## src/rtl/vga_pkg.sv

```systemverilog
// vga_pkg: lock FSM states, default 640x480 timing shared with the generator, and counter width helper
package vga_pkg;
    typedef enum logic [1:0] {SEARCH, ACQUIRE, LOCKED} state_e;
    localparam int H_TOTAL  = 800;
    localparam int H_ACTIVE = 640;
    localparam int V_TOTAL  = 525;
    localparam int V_ACTIVE = 480;
    function automatic int cnt_w(input int n);
        return $clog2(n) + 1;
    endfunction
endpackage

```

## src/rtl/vga_sync_decoder_edge.sv

```systemverilog
// sync_edge_detect: S1 capture of one timing input, normalised to active-high, with leading/trailing pulses
module sync_edge_detect #(
    parameter bit ACTIVE_LOW = 1'b0
) (
    input  logic clk_i,
    input  logic reset_ni,
    input  logic sig_i,
    output logic level_o,
    output logic lead_o,
    output logic trail_o
);
    logic s1_q, prev_q, prev_lvl;
    always_ff @(posedge clk_i or negedge reset_ni)
        if (!reset_ni) begin
            s1_q   <= ACTIVE_LOW;
            prev_q <= ACTIVE_LOW;
        end else begin
            s1_q   <= sig_i;
            prev_q <= s1_q;
        end
    assign level_o  = s1_q ^ ACTIVE_LOW;
    assign prev_lvl = prev_q ^ ACTIVE_LOW;
    assign lead_o   = level_o & ~prev_lvl;
    assign trail_o  = ~level_o & prev_lvl;
endmodule

```

## src/rtl/vga_sync_decoder.sv

```systemverilog
// vga_sync_decoder: rebuilds pixel coordinates from hsync/vsync/video_en and verifies geometry for lock
module vga_sync_decoder
    import vga_pkg::*;
#(
    parameter int TOTAL_COLUMNS   = H_TOTAL,
    parameter int TOTAL_ROWS      = V_TOTAL,
    parameter int ACTIVE_COLUMNS  = H_ACTIVE,
    parameter int ACTIVE_ROWS     = V_ACTIVE,
    parameter bit SYNC_ACTIVE_LOW = 1'b1
) (
    input  logic                                         clk_i,
    input  logic                                         reset_ni,
    input  logic                                         hsync_i,
    input  logic                                         vsync_i,
    input  logic                                         video_en_i,
    output logic [cnt_w(ACTIVE_COLUMNS)-1:0]             x_o,
    output logic [cnt_w(ACTIVE_ROWS)-1:0]                y_o,
    output logic [cnt_w(ACTIVE_COLUMNS*ACTIVE_ROWS)-1:0] pixel_o,
    output logic                                         pixel_valid_o,
    output logic                                         frame_start_o,
    output logic                                         locked_o,
    output logic                                         error_o,
    output logic [cnt_w(TOTAL_COLUMNS)-1:0]              line_len_o
);
    localparam int XW = cnt_w(ACTIVE_COLUMNS);
    localparam int YW = cnt_w(ACTIVE_ROWS);
    localparam int PW = cnt_w(ACTIVE_COLUMNS * ACTIVE_ROWS);
    localparam int HW = cnt_w(TOTAL_COLUMNS);
    localparam int VW = cnt_w(TOTAL_ROWS);

    logic hs_lead, vs_lead, ve, ve_lead, ve_trail;
    logic unused_hs_lvl, unused_hs_trail, unused_vs_lvl, unused_vs_trail;
    state_e state_q, state_d;
    logic first_q, first_d, valid_q, valid_d, fs_q, err_q, err_d;
    logic line_fail, frame_fail;
    logic [HW-1:0] h_cnt_q, h_cnt_d, h_inc, line_len_q, line_len_d;
    logic [XW-1:0] a_cnt_q, a_cnt_d, x_q, x_d;
    logic [VW-1:0] v_cnt_q, v_cnt_d, v_eff;
    logic [YW-1:0] y_q, y_d, y_eff;
    logic [PW-1:0] pcnt_q, pcnt_d, pix_q, pix_d;

    sync_edge_detect #(.ACTIVE_LOW(SYNC_ACTIVE_LOW)) u_hs (
        .clk_i(clk_i), .reset_ni(reset_ni), .sig_i(hsync_i),
        .level_o(unused_hs_lvl), .lead_o(hs_lead), .trail_o(unused_hs_trail)
    );
    sync_edge_detect #(.ACTIVE_LOW(SYNC_ACTIVE_LOW)) u_vs (
        .clk_i(clk_i), .reset_ni(reset_ni), .sig_i(vsync_i),
        .level_o(unused_vs_lvl), .lead_o(vs_lead), .trail_o(unused_vs_trail)
    );
    sync_edge_detect #(.ACTIVE_LOW(1'b0)) u_ve (
        .clk_i(clk_i), .reset_ni(reset_ni), .sig_i(video_en_i),
        .level_o(ve), .lead_o(ve_lead), .trail_o(ve_trail)
    );

    // Every counter saturates so a lost sync can never wrap back onto a matching value.
    // v_eff/y_eff include a same-cycle hsync/video-end so the frame check sees them before the vsync clear.
    always_comb begin
        h_inc      = (&h_cnt_q) ? h_cnt_q : h_cnt_q + 1'b1;
        h_cnt_d    = hs_lead ? '0 : h_inc;
        line_len_d = hs_lead ? h_inc : line_len_q;
        a_cnt_d    = hs_lead ? XW'(ve) : ((&a_cnt_q) ? a_cnt_q : a_cnt_q + XW'(ve));
        v_eff      = (hs_lead && !(&v_cnt_q)) ? v_cnt_q + 1'b1 : v_cnt_q;
        v_cnt_d    = vs_lead ? '0 : v_eff;
        y_eff      = (ve_trail && !(&y_q)) ? y_q + 1'b1 : y_q;
        y_d        = vs_lead ? '0 : y_eff;
        x_d        = ve_lead ? '0 : ((ve && !(&x_q)) ? x_q + 1'b1 : x_q);
        pcnt_d     = vs_lead ? '0 : ((ve && !(&pcnt_q)) ? pcnt_q + 1'b1 : pcnt_q);
        pix_d      = vs_lead ? '0 : (ve ? pcnt_q : pix_q);
        first_d    = first_q && !hs_lead;
        line_fail  = hs_lead && !first_q && (h_inc != HW'(TOTAL_COLUMNS) ||
                     (a_cnt_q != '0 && a_cnt_q != XW'(ACTIVE_COLUMNS)));
        frame_fail = v_eff != VW'(TOTAL_ROWS) || y_eff != YW'(ACTIVE_ROWS);
    end

    always_comb begin
        state_d = state_q;
        err_d   = 1'b0;
        case (state_q)
            SEARCH:  if (vs_lead) state_d = ACQUIRE;
            ACQUIRE: if (line_fail) begin
                         state_d = SEARCH;
                         err_d   = 1'b1;
                     end else if (vs_lead) begin
                         state_d = frame_fail ? ACQUIRE : LOCKED;
                         err_d   = frame_fail;
                     end
            LOCKED:  if (line_fail || (vs_lead && frame_fail)) begin
                         state_d = SEARCH;
                         err_d   = 1'b1;
                     end
            default: state_d = SEARCH;
        endcase
        valid_d = (state_d == LOCKED) && ve;
    end

    always_ff @(posedge clk_i or negedge reset_ni)
        if (!reset_ni) begin
            state_q    <= SEARCH;
            first_q    <= 1'b1;
            h_cnt_q    <= '0;
            line_len_q <= '0;
            a_cnt_q    <= '0;
            v_cnt_q    <= '0;
            y_q        <= '0;
            x_q        <= '0;
            pcnt_q     <= '0;
            pix_q      <= '0;
            valid_q    <= 1'b0;
            fs_q       <= 1'b0;
            err_q      <= 1'b0;
        end else begin
            state_q    <= state_d;
            first_q    <= first_d;
            h_cnt_q    <= h_cnt_d;
            line_len_q <= line_len_d;
            a_cnt_q    <= a_cnt_d;
            v_cnt_q    <= v_cnt_d;
            y_q        <= y_d;
            x_q        <= x_d;
            pcnt_q     <= pcnt_d;
            pix_q      <= pix_d;
            valid_q    <= valid_d;
            fs_q       <= vs_lead;
            err_q      <= err_d;
        end

    assign x_o           = x_q;
    assign y_o           = y_q;
    assign pixel_o       = pix_q;
    assign pixel_valid_o = valid_q;
    assign frame_start_o = fs_q;
    assign locked_o      = state_q == LOCKED;
    assign error_o       = err_q;
    assign line_len_o    = line_len_q;
endmodule

```

## config.mk

```make
export PLATFORM = ihp-sg13g2
export DESIGN_NAME = vga_sync_decoder
export DESIGN_NICKNAME = d
export VERILOG_FILES = /design/src/rtl/vga_pkg.sv /design/src/rtl/vga_sync_decoder_edge.sv /design/src/rtl/vga_sync_decoder.sv
export SDC_FILE = /design/constraint.sdc
export NUM_CORES = 1
export LEC_CHECK = 0
export BUFFER_PORTS_ARGS = -buffer_cell sg13g2_buf_2
export CORE_MARGIN = 22
export CORE_UTILIZATION = 50
export DETAILED_ROUTE_END_ITERATION = 7
export GPL_TIMING_DRIVEN = 0
export MAX_ROUTING_LAYER = Metal4
export PLACE_DENSITY_LB_ADDON = 0.3
export SKIP_LAST_GASP = 1
export SYNTH_ARGS = -nofsm -noshare
export SYNTH_HDL_FRONTEND = slang
export SYNTH_SLANG_ARGS = --single-unit
```

## constraint.sdc

```tcl
create_clock -name clk_i -period 3.96 [get_ports clk_i]
set_clock_uncertainty 0.05 [all_clocks]
set_input_delay 0.396 -clock clk_i [delete_from_list [all_inputs] [get_ports clk_i]]
set_output_delay 0.396 -clock clk_i [all_outputs]
set_load 0.1 [all_outputs]
```

[After elaboration in Yosys (flattened, before gate mapping)]
Index checks and enable logic that the tools add are counted.
Widths: inputs -> output; s select.
Cells by class
  add/sub/neg operators: 6
  multiply operators: 0
  div/mod/pow operators: 0
  magnitude comparators: 0
  eq/ne operators: 8
  shift operators: 0
  multiplexer cells: 24
  bitwise operators: 8
  reductions and logical operators: 30
Operators by type and width (number)
  $mux 11: 8
  $mux 20: 4
  $reduce_and 11->1: 4
  $add 11x1->11 const B: 3
  $ne 11x10->1 const B: 3
  $add 20x1->20 const B: 1
  $mux 10: 2
  $reduce_and 20->1: 1
  $add 11x1->11: 1
  $reduce_bool 11->1: 1
  $add 10x1->10 const B: 1
  $logic_and 1x1->1: 10
  $mux 2: 5
  $ne 10x9->1 const B: 1
  $reduce_and 10->1: 1
  $logic_not 1->1: 6
  $pmux 2 s3: 1
  $reduce_bool 2->1: 3
  $and 1x1->1: 4
  $eq 2x2->1 const B: 2
  $not 1->1: 4
  $logic_or 1x1->1: 3
  $mux 1: 3
  $eq 2x1->1 const B: 1
  other kinds (3): 3
Storage, ports and cells
  flip-flop bits (word level): 117
  bits in latches: 0
  bits in writable memories: 0
  bits in read-only memories: 0
  bits of input ports: 5
  output and inout port bits: 56
  word-level logic and storage cells: 95
  memories kept: 0

[Longest topological paths before layout]
Gate-level depths: netlist (run 1).
  depth in word-level cells: 12
  gate-level depth with buffers: 8
  depth with buffers taken out: 6

[By module]
Synthesis (run 1) repeated with hierarchy kept, for this count alone.
Second synthesis, totals
  cells, all modules: 588
  area, all modules: 10213.2 µm²
By module, submodules not included
  vga_sync_decoder: times used 1, cells each 574, area an instance 9854.0 µm²
  sync_edge_detect (u_hs ...): times used 2, cells each 5, area an instance 121.6 µm²
  sync_edge_detect (u_ve): times used 1, cells each 4, area an instance 116.1 µm²

[Worst setup path after synthesis (run 1)]
Ideal clock, no wire load.
  path kind: reg-to-reg
  from: reg y_q[2] (netlist: y_o[2])
  to: reg valid_q (netlist: pixel_valid_o)
  setup time: 0.117 ns
  arrival time: 1.421 ns
  path slack: 2.372 ns
  stages on the path, launching flop included: 7
  period minus slack after synthesis: 1.588 ns
  path through: dfrbpq_1 > and4_1 > nand4_1 > a221oi_1 > nand3_1 > a221oi_1 > and2_1
Between the ends
  longest elaborated chain between the ends: 12
Ends and longest elaborated chain
  from (decl): line vga_sync_decoder.sv:39  | logic [YW-1:0] y_q, y_d, y_eff;
  from (signal assigned): line vga_sync_decoder.sv:118  | y_q <= y_d;
  parallel branches: the longest is 3 deep, another holds $add 10x1->10
  $mux 10 *: line vga_sync_decoder.sv:64  | y_eff = (ve_trail && !(&y_q)) ? y_q + 1'b1 : y_q;
  $ne 10x9->1 *: line vga_sync_decoder.sv:72  | frame_fail = v_eff != VW'(TOTAL_ROWS) || y_eff != YW'(ACTIVE_ROWS);
  $logic_or 1x1->1 *: line vga_sync_decoder.sv:72
  $mux 2 / $logic_and 1x1->1 (equally long branches): line vga_sync_decoder.sv:84, vga_sync_decoder.sv:87
  $mux 2 / $logic_or 1x1->1 (equally long branches): line vga_sync_decoder.sv:83, vga_sync_decoder.sv:87
  $mux 2 (on tied branches): line vga_sync_decoder.sv:80, vga_sync_decoder.sv:87
  $pmux 2 s3 *: line vga_sync_decoder.sv:78  | case (state_q)
  via state_d[1]: line vga_sync_decoder.sv:33  | state_e state_q, state_d;
  $eq 2x2->1 *: line vga_sync_decoder.sv:93  | valid_d = (state_d == LOCKED) && ve;
  $logic_and 1x1->1 *: line vga_sync_decoder.sv:93
  via valid_d: line vga_sync_decoder.sv:34  | logic first_q, first_d, valid_q, valid_d, fs_q, err_q, err_d;
  to (signal assigned): line vga_sync_decoder.sv:122  | valid_q <= valid_d;
  to (decl): line vga_sync_decoder.sv:34
Mark *: on every way through the listed nets, which the timed path passes.
A chain may end at the register's enable or synchronous reset.

[Worst setup path in the final report (run 1)]
  from: reg u_hs.s1_q
  to: reg line_len_q[4] (netlist: line_len_o[4])
Between the ends
  longest elaborated chain between the ends: 2
Ends and longest elaborated chain
  from (decl): line vga_sync_decoder_edge.sv:12  | logic s1_q, prev_q, prev_lvl;
  from (signal assigned): line vga_sync_decoder_edge.sv:18  | s1_q <= sig_i;
  $not 1->1 (no source line)
  $and 1x1->1: line vga_sync_decoder_edge.sv:23  | assign lead_o = level_o & ~prev_lvl;
  to (signal assigned): line vga_sync_decoder.sv:115  | line_len_q <= line_len_d;
  to (decl): line vga_sync_decoder.sv:36  | logic [HW-1:0] h_cnt_q, h_cnt_d, h_inc, line_len_q, line_len_d;
No other way between the ends.

==> results_dict.tcl, run 1 <==
set metrics [dict create \
    post-dp-hpwl_um 13710 \
    area_taken_by_flip_flops_and_latches_um2 5732 \
    worstMarginPinSlew_ns 0.3620 \
    die_w_um 185.2 \
    dieArea_um2 34310 \
    clock_latency_ns 0.36 \
    synthesis.area_um2 9974 \
    timing.fmax_mhz 573.3 \
    synth_fp_nets 572 \
    gp_congestion 0.6295 \
    synthTopCellsByArea "dfrbpq_1, nor2_1, a21oi_1" \
    netlist-cell-type-count 32 \
    cts_tree "built" \
    crit_required_ns 4.14 \
    hold-path-cell-count 1 \
    clk_pin_slew_ns 0.02 \
    floorplan.io_pins 61 \
    worst_path_max_delay_cell "nor2b_1" \
    drt_pass1_iterations 4 \
    placed_area_um2 10820 \
    setup-tns-final_ns 0 \
    fp-row-count 37 \
    track_usage 0.1054 \
    setup_viol_count_final 0 \
    io_buffer_count 60 \
    yosys_register_bits 117 \
    worstSetupPathType "reg2reg" \
    r2r-start "u_hs.s1_q" \
    synth_top_cell_by_area "dfrbpq_1" \
    timing.critical_path.slowest_cell_delay_ns 0.25 \
    slew-limit-headroom 0.8556 \
    detailedRoute.firstIterationViolations 280 \
    grt_remaining_overflow 0 \
    critPathMostFrequentCell "buf_1" \
    clock-root-buffer "buf_8" \
    grt_pass1_wl_um 30150 \
    pwr_density_cell_nw_per_um2 301.8 \
    critical_path.reg2reg.endpoint "line_len_o[4]" \
    worstPathArrival_ns 1.92 \
    tritoncts.num_buffers 49 \
    grt_start_max_net_pins 17 \
    critPathCaptureType "flop" \
    clock_sinks 117 \
    timing.hold.ws_ns 0.08185 \
    nFillCells 976 \
    dr_drc_count 0 \
    cts-hold-fix-buffers 0 \
    static-leakage-power_uw 0.5472 \
    initial_utilization 0.5053 \
    critical_path.n_buffers_inverters 6 \
    cap_viol_max_count 0 \
    critical_path.startpoint_type "flop" \
    drt.antenna.violating_nets 0 \
    cts_resized 0 \
    min_to "u_ve.level_o" \
    timing.hold.worst.class "in2reg" \
    wl_per_cell_um 26.01 \
    layout-area-overhead-vs-synth_pct 24.12 \
    number_of_pins_exceeding_their_max_slew_limit_in_the_final_report 0 \
    initial_antenna_violation_count 0 \
    tap-cell-count 0 \
    fin_nets 724 \
    crit_path_cell_trace "nor2b_1 -> buf_1 -> buf_1 -> buf_1 -> buf_1 -> buf_1 -> buf_1 -> a21oi_1" \
    antenna-diode-count 0 \
    finalInstanceArea_um2 12380 \
    post_drt_via_cell_ratio 6.155 \
    outcome "complete, but fails checks" \
    fraction_of_final_layout_cells_sized_beyond_drive_strength_1 0.1621 \
    largest_fanout_of_any_net_on_the_critical_path 8 \
    average_cell_area_after_synthesis_um2 17.59 \
    grt_setup_unrepaired "false" \
    ir_worst_vdd_v 0.004378 \
    multi_input_area_um2 3899 \
    drv_fanout 1 \
    cp_top_family "buffers and inverters" \
    post_cts_setup_repair_bufs 0 \
    logic_depth_of_the_worst_register_to_register_path 8 \
    drt_wl_total_um 18940 \
    yosys.area.top_type_share 0.5747 \
    synth_seq_area_share 0.5747 \
    worst_hold_startpoint "video_en_i" \
    core-area_um2 19740 \
    route.vias.total 4481 \
    layout_worst_path_cycle_share 0.4405 \
    report.final.hold_viol_count 0 \
    fin_crit_ns 1.744 \
    syn-instance-count 567 \
    clock_tree.htree_level_count 5 \
    first_global_vias 4664 \
    ys.flop_type "dfrbpq_1" \
    reg2reg_setup_slack_ns 2.22 \
    yosysWarningCount 1 \
    cts_buffer_depth 3 \
    failed_checks "max-fanout violations" \
    die_height_um 185.2 \
]
==> layout by cell type (no fill, tap or decap), types with 15 or more instances in the layout <==
cell type	Yosys	final
buf_16	0	16
nand3_1	24	24
nand4_1	15	15
nor2_1	75	75
xnor2_1	17	17
dfrbpq_1	117	117
nand2_1	50	50
buf_1	24	65
inv_1	19	30
nand2b_1	35	35
a21oi_1	57	57
buf_2	3	63
o21ai_1	22	22
xor2_1	22	22
buf_8	1	34
==> logic make-up (layout without fill, tap and decap cells) <==
kind of cell,after synthesis,count (layout),share of synthesized area
flops,117,117,0.5747
xor+xnor,39,39,0.05676
compound gates,84,84,0.07858
buf+inv,48,209,0.03438
mux,6,6,0.01092
simple gates,273,273,0.2447
==> worst reg2reg max path, stage by stage (launching register included) <==
cell and delay [ns]:
dfrbpq_1 0.19, nor2b_1 0.25, buf_1 0.16, buf_1 0.18, buf_1 0.15, buf_1 0.21
buf_1 0.14, buf_1 0.18, a21oi_1 0.11
==> layout make-up <==
type | instances | share of cell area
flip-flops and latches | 117 | 0.4630
multi-input cells | 402 | 0.3150
clock buffers | 49 | 0.1215
repair buffers | 101 | 0.06801
plain buffers | 29 | 0.01935
inverters | 19 | 0.008354
clock inverters | 11 | 0.004837
==> flip-flops by register name (all words and copies together) (netlist names), 2 cells and up <==
register	count
state_q	2
a_cnt_q	11
pixel_o	20
y_o	10
v_cnt_q	11
x_o	11
line_len_o	11
pcnt_q	20
h_cnt_q	11
==> power by group <==
part,switching [µW],internal (µW),total (µW)
sequential,43.7,1700,1740
combinational,236,86.2,322
clock,467,1200,1670
total,746,2990,3740
==> through the flow <==
stage                     cells  power, µW  utilization  setup slack, ns
after floorplan             567       1983            -            2.372
after global placement      627       2061       0.5329            1.862
after detailed placement    668       2077       0.5480            2.216
after CTS                   728       3751       0.6272            2.199
after global routing        728       3840       0.6272            2.032
final                       728       3736       0.6272            2.216
==> synthesized netlist by cell type (7+ instances only) <==
library cell and number:
a21oi_1 57, nor4_1 7, xnor2_1 17, nor2_1 75, o21ai_1 22, nand2b_1 35
dfrbpq_1 117, and4_1 11, and2_1 11, nor2b_1 9, nor3_1 10, nand2_1 50
xor2_1 22, inv_1 19, buf_1 24, nand4_1 15, nand3_1 24, or2_1 8
==> routing by layer <==
metal,vias up,global-route usage,routed length [µm]
Metal4,0,0,386
Metal5,-,-,0
Metal1,2329,-,-
Metal2,2064,0.2008,10420
Metal3,88,0.1132,8129
==> how the worst max path moves through the flow <==
stage,startpoint,end,slack [ns],depth (start not counted)
3_5_place_dp,u_hs.s1_q,line_len_o[4],2.22,8
2_1_floorplan,y_o[2],pixel_valid_o,2.37,6
3_3_place_gp,reset_ni,x_o[2],1.86,1
5_1_grt,u_hs.s1_q,line_len_o[4],2.03,8
6_report,u_hs.s1_q,line_len_o[4],2.22,8
4_1_cts,u_hs.s1_q,line_len_o[4],2.20,8
Note: power is estimated with default switching activity, not from simulation.
==> run 2, diff against run 1 <==
--- a/config.mk
+++ b/config.mk
@@ -5,6 +5,7 @@
 export SDC_FILE = /design/constraint.sdc
 export NUM_CORES = 1
 export LEC_CHECK = 0
+export ABC_AREA = 1
 export BUFFER_PORTS_ARGS = -buffer_cell sg13g2_buf_2
 export CORE_MARGIN = 22
 export CORE_UTILIZATION = 50
==> constraint.sdc (replaced) <==
create_clock -name clk_i -period 1.5 [get_ports clk_i]
set_clock_uncertainty 0.05 [all_clocks]
set_input_delay 0.15 -clock clk_i [delete_from_list [all_inputs] [get_ports clk_i]]
set_output_delay 0.15 -clock clk_i [all_outputs]
set_load 0.1 [all_outputs]
==> run 2 against run 1 <==
Synthesized area rose by 1.3%; die area rose by 1.0%; final cell count rose by 23%; the run ends with max-fanout violations, negative setup slack unresolved; global-route usage rose by 2.0 points; core utilization rose by 7.6 points; clock-buffer cell count rose by 1; routed wire length rose by 21%; combinational power rose to 3.3 times the previous value.
==> results_dict.tcl, run 2 <==
set metrics [dict create \
    cts_tree "built" \
    most_common_library_cells_after_synthesis "dfrbpq_1, nand2_1, nor2_1" \
    metal4_wirelength_um 1164 \
    floorplan.io_pins 61 \
    critPathMostFrequentCell "nor3_2" \
    drv_fanout 1 \
    cts_buffer_depth 3 \
    metal2Wirelength_um 12710 \
    nFillCells 848 \
    synthesis.area_um2 10100 \
    number_of_pins_exceeding_their_max_slew_limit_in_the_final_report 0 \
    grt_start_max_net_pins 17 \
    gp_congestion 0.6267 \
    worst_path_depth 17 \
    tritoncts.num_buffers 49 \
    worst_path_max_delay_cell "dfrbpq_1" \
    timing.hold.worst.class "in2async" \
    grt_pass1_wl_um 35760 \
    combinationalPowerShare 0.104 \
    clock_latency_ns 0.37 \
    drt_pass1_iterations 5 \
    timing.fmax_mhz 473.0 \
    wire_length_on_metal3_um 8988 \
    pwr_density_cell_nw_per_um2 727.9 \
    cp-startpoint "pcnt_q[3]" \
    layout.cells.most_common_list "buf_1, dfrbpq_1, inv_1, nand2_1, buf_2" \
    cap_viol_max_count 0 \
    track_usage 0.1253 \
    yosys.area.top_type_share 0.5673 \
    initial_antenna_violation_count 0 \
    syn-instance-count 630 \
    clock_tree.htree_level_count 5 \
    drt_wl_total_um 22860 \
    clk_pin_slew_ns 0.02 \
    fin_nets 889 \
    grt_remaining_overflow 0 \
    fraction_of_final_layout_cells_sized_beyond_drive_strength_1 0.3031 \
    failed_checks "max-fanout violations, negative setup slack" \
    instances_no_fill 894 \
    route.vias.total 5308 \
    ir_worst_vdd_v 0.01117 \
    synth_seq_area_share 0.5673 \
    first_global_vias 5428 \
    total_instance_count_after_detailed_placement 729 \
    core-area_um2 19800 \
    swShare 0.2082 \
    grt_setup_unrepaired "true" \
    die_w_um 186.2 \
    r2r-start "pcnt_q[3]" \
    critical_path.startpoint_type "flop" \
    fp-row-count 37 \
    yosysWarningCount 1 \
    detailedRoute.firstIterationViolations 346 \
    worstPathArrival_ns 2.31 \
    die_height_um 186.2 \
    netlist-cell-type-count 28 \
    clock_sinks 117 \
    layout_worst_path_cycle_share 1.409 \
    reg2reg_setup_slack_ns -0.61 \
    yosys_register_bits 117 \
    power_frac_seq 0.456 \
    cp_top_family "simple AND/OR/NAND/NOR gates" \
    report.final.hold_viol_count 0 \
    tap-cell-count 0 \
    critical_path.n_buffers_inverters 7 \
    io_buffer_count 60 \
    synth_top_cell_by_area "dfrbpq_1" \
    worstMarginPinSlew_ns 0.3136 \
    fin_crit_ns 2.114 \
    synthTopCellsByArea "dfrbpq_1, nand2_1, nor2_1" \
    post-synth-top-count-cell "dfrbpq_1" \
    layout.cells.most_common "buf_1" \
    largest_fanout_of_any_net_on_the_critical_path 3 \
    clock-root-buffer "buf_8" \
    power.net_switching_uw 2112 \
    outcome "complete, but fails checks" \
    static-leakage-power_uw 0.4913 \
    drt.antenna.violating_nets 0 \
    antenna-diode-count 0 \
    post-dp-hpwl_um 14190 \
    critPathCaptureType "flop" \
    initial_utilization 0.5102 \
    synth_fp_nets 635 \
    crit_path_cell_trace "inv_1 -> nor3_2 -> nand4_1 -> buf_2 -> nor3_2 -> nand4_1 -> buf_2 -> buf_8 -> nor3_2 -> nand4_1 -> nor3_2 -> nor2b_2 -> buf_8 -> buf_16 -> buf_4 -> nand2_2 -> nand2_2" \
    timing.critical_path.slowest_cell_delay_ns 0.20 \
    timing.hold.ws_ns 0.1277 \
    slew-limit-headroom 0.8749 \
    layout-area-overhead-vs-synth_pct 37.89 \
    logic_depth_of_the_worst_register_to_register_path 17 \
    internal_power_uw 8029 \
    dr_drc_count 0 \
    worstSetupPathType "reg2reg" \
    post_drt_via_cell_ratio 5.937 \
    power.clock.fraction 0.439 \
    average_cell_area_after_synthesis_um2 16.04 \
    crit_required_ns 1.70 \
    setup_viol_count_final 33 \
    timing.final.ws_setup_ns -0.6140 \
    wl_per_cell_um 25.57 \
    dieArea_um2 34650 \
    ys.flop_type "dfrbpq_1" \
]
## run 2: metrics by stage
stage                     utilization  cell area (µm²)  setup WS (ns)  total power, µW  TNS (ns)
final                          0.7035            13930        -0.6140            10140    -13.08
after global routing           0.7035            13930        -0.8175            10410    -18.66
after CTS                      0.6949            13760        -0.5661            10090    -11.55
after detailed placement       0.5558            11010         -1.261             5568    -29.43
after global placement         0.5415            10720        -0.6692             5528    -56.16
after floorplan                     -            10180        -0.3658             5308    -6.932
## run 2: cells by family after synthesis
family	after synthesis	synth area share
AND/OR/NAND/NOR	319	0.2649
AO/OA/AOI/OAI	84	0.07900
buffers and inverters	92	0.06303
flip-flops	117	0.5673
XOR/XNOR	18	0.02586
## run 2: repair_timing
item / in CTS / in global routing
endpoints found under the setup margin: 78 / 75
pin swaps: 37 / 39
setup buffers: 128 / 29
gates resized for setup: 78 / 51
cloned: 0 / 0
hold buffers: 3 / 0
endpoints found under the hold margin: 3 / 0
## run 2: layout make-up
type                    count  area [µm²]  share of cell area
clock inverters            11       59.88            0.004297
flip-flops and latches    117        5773              0.4144
repair buffers            207        1905              0.1367
plain buffers              15       192.3             0.01380
multi-input cells         421        4077              0.2926
inverters                  73       413.7             0.02969
clock buffers              50        1511              0.1085
## run 2: routing by layer
metal   up-vias  share of wire  track usage
Metal1     2645              -            -
Metal5        -              0            -
Metal2     2472           0.56       0.2443
Metal4        0          0.051     0.005303
Metal3      191           0.39       0.1261
## run 2: path summary, 6_finish.rpt
check | to
min in group clk_i | u_ve.prev_lvl
min | x_o[5]
max | pcnt_q[8]
max in group asynchronous | x_o[10]
min reg2reg | u_ve.prev_lvl
max reg2reg | pcnt_q[8]
## run 2: power by group through the flow
stage / clock network (µW) / registers, µW / logic (µW)
after floorplan: 0 / 4990 / 318
after global placement: 0 / 4660 / 869
after detailed placement: 0 / 4660 / 910
after CTS: 4470 / 4620 / 998
after global routing: 4630 / 4650 / 1130
final: 4460 / 4630 / 1060
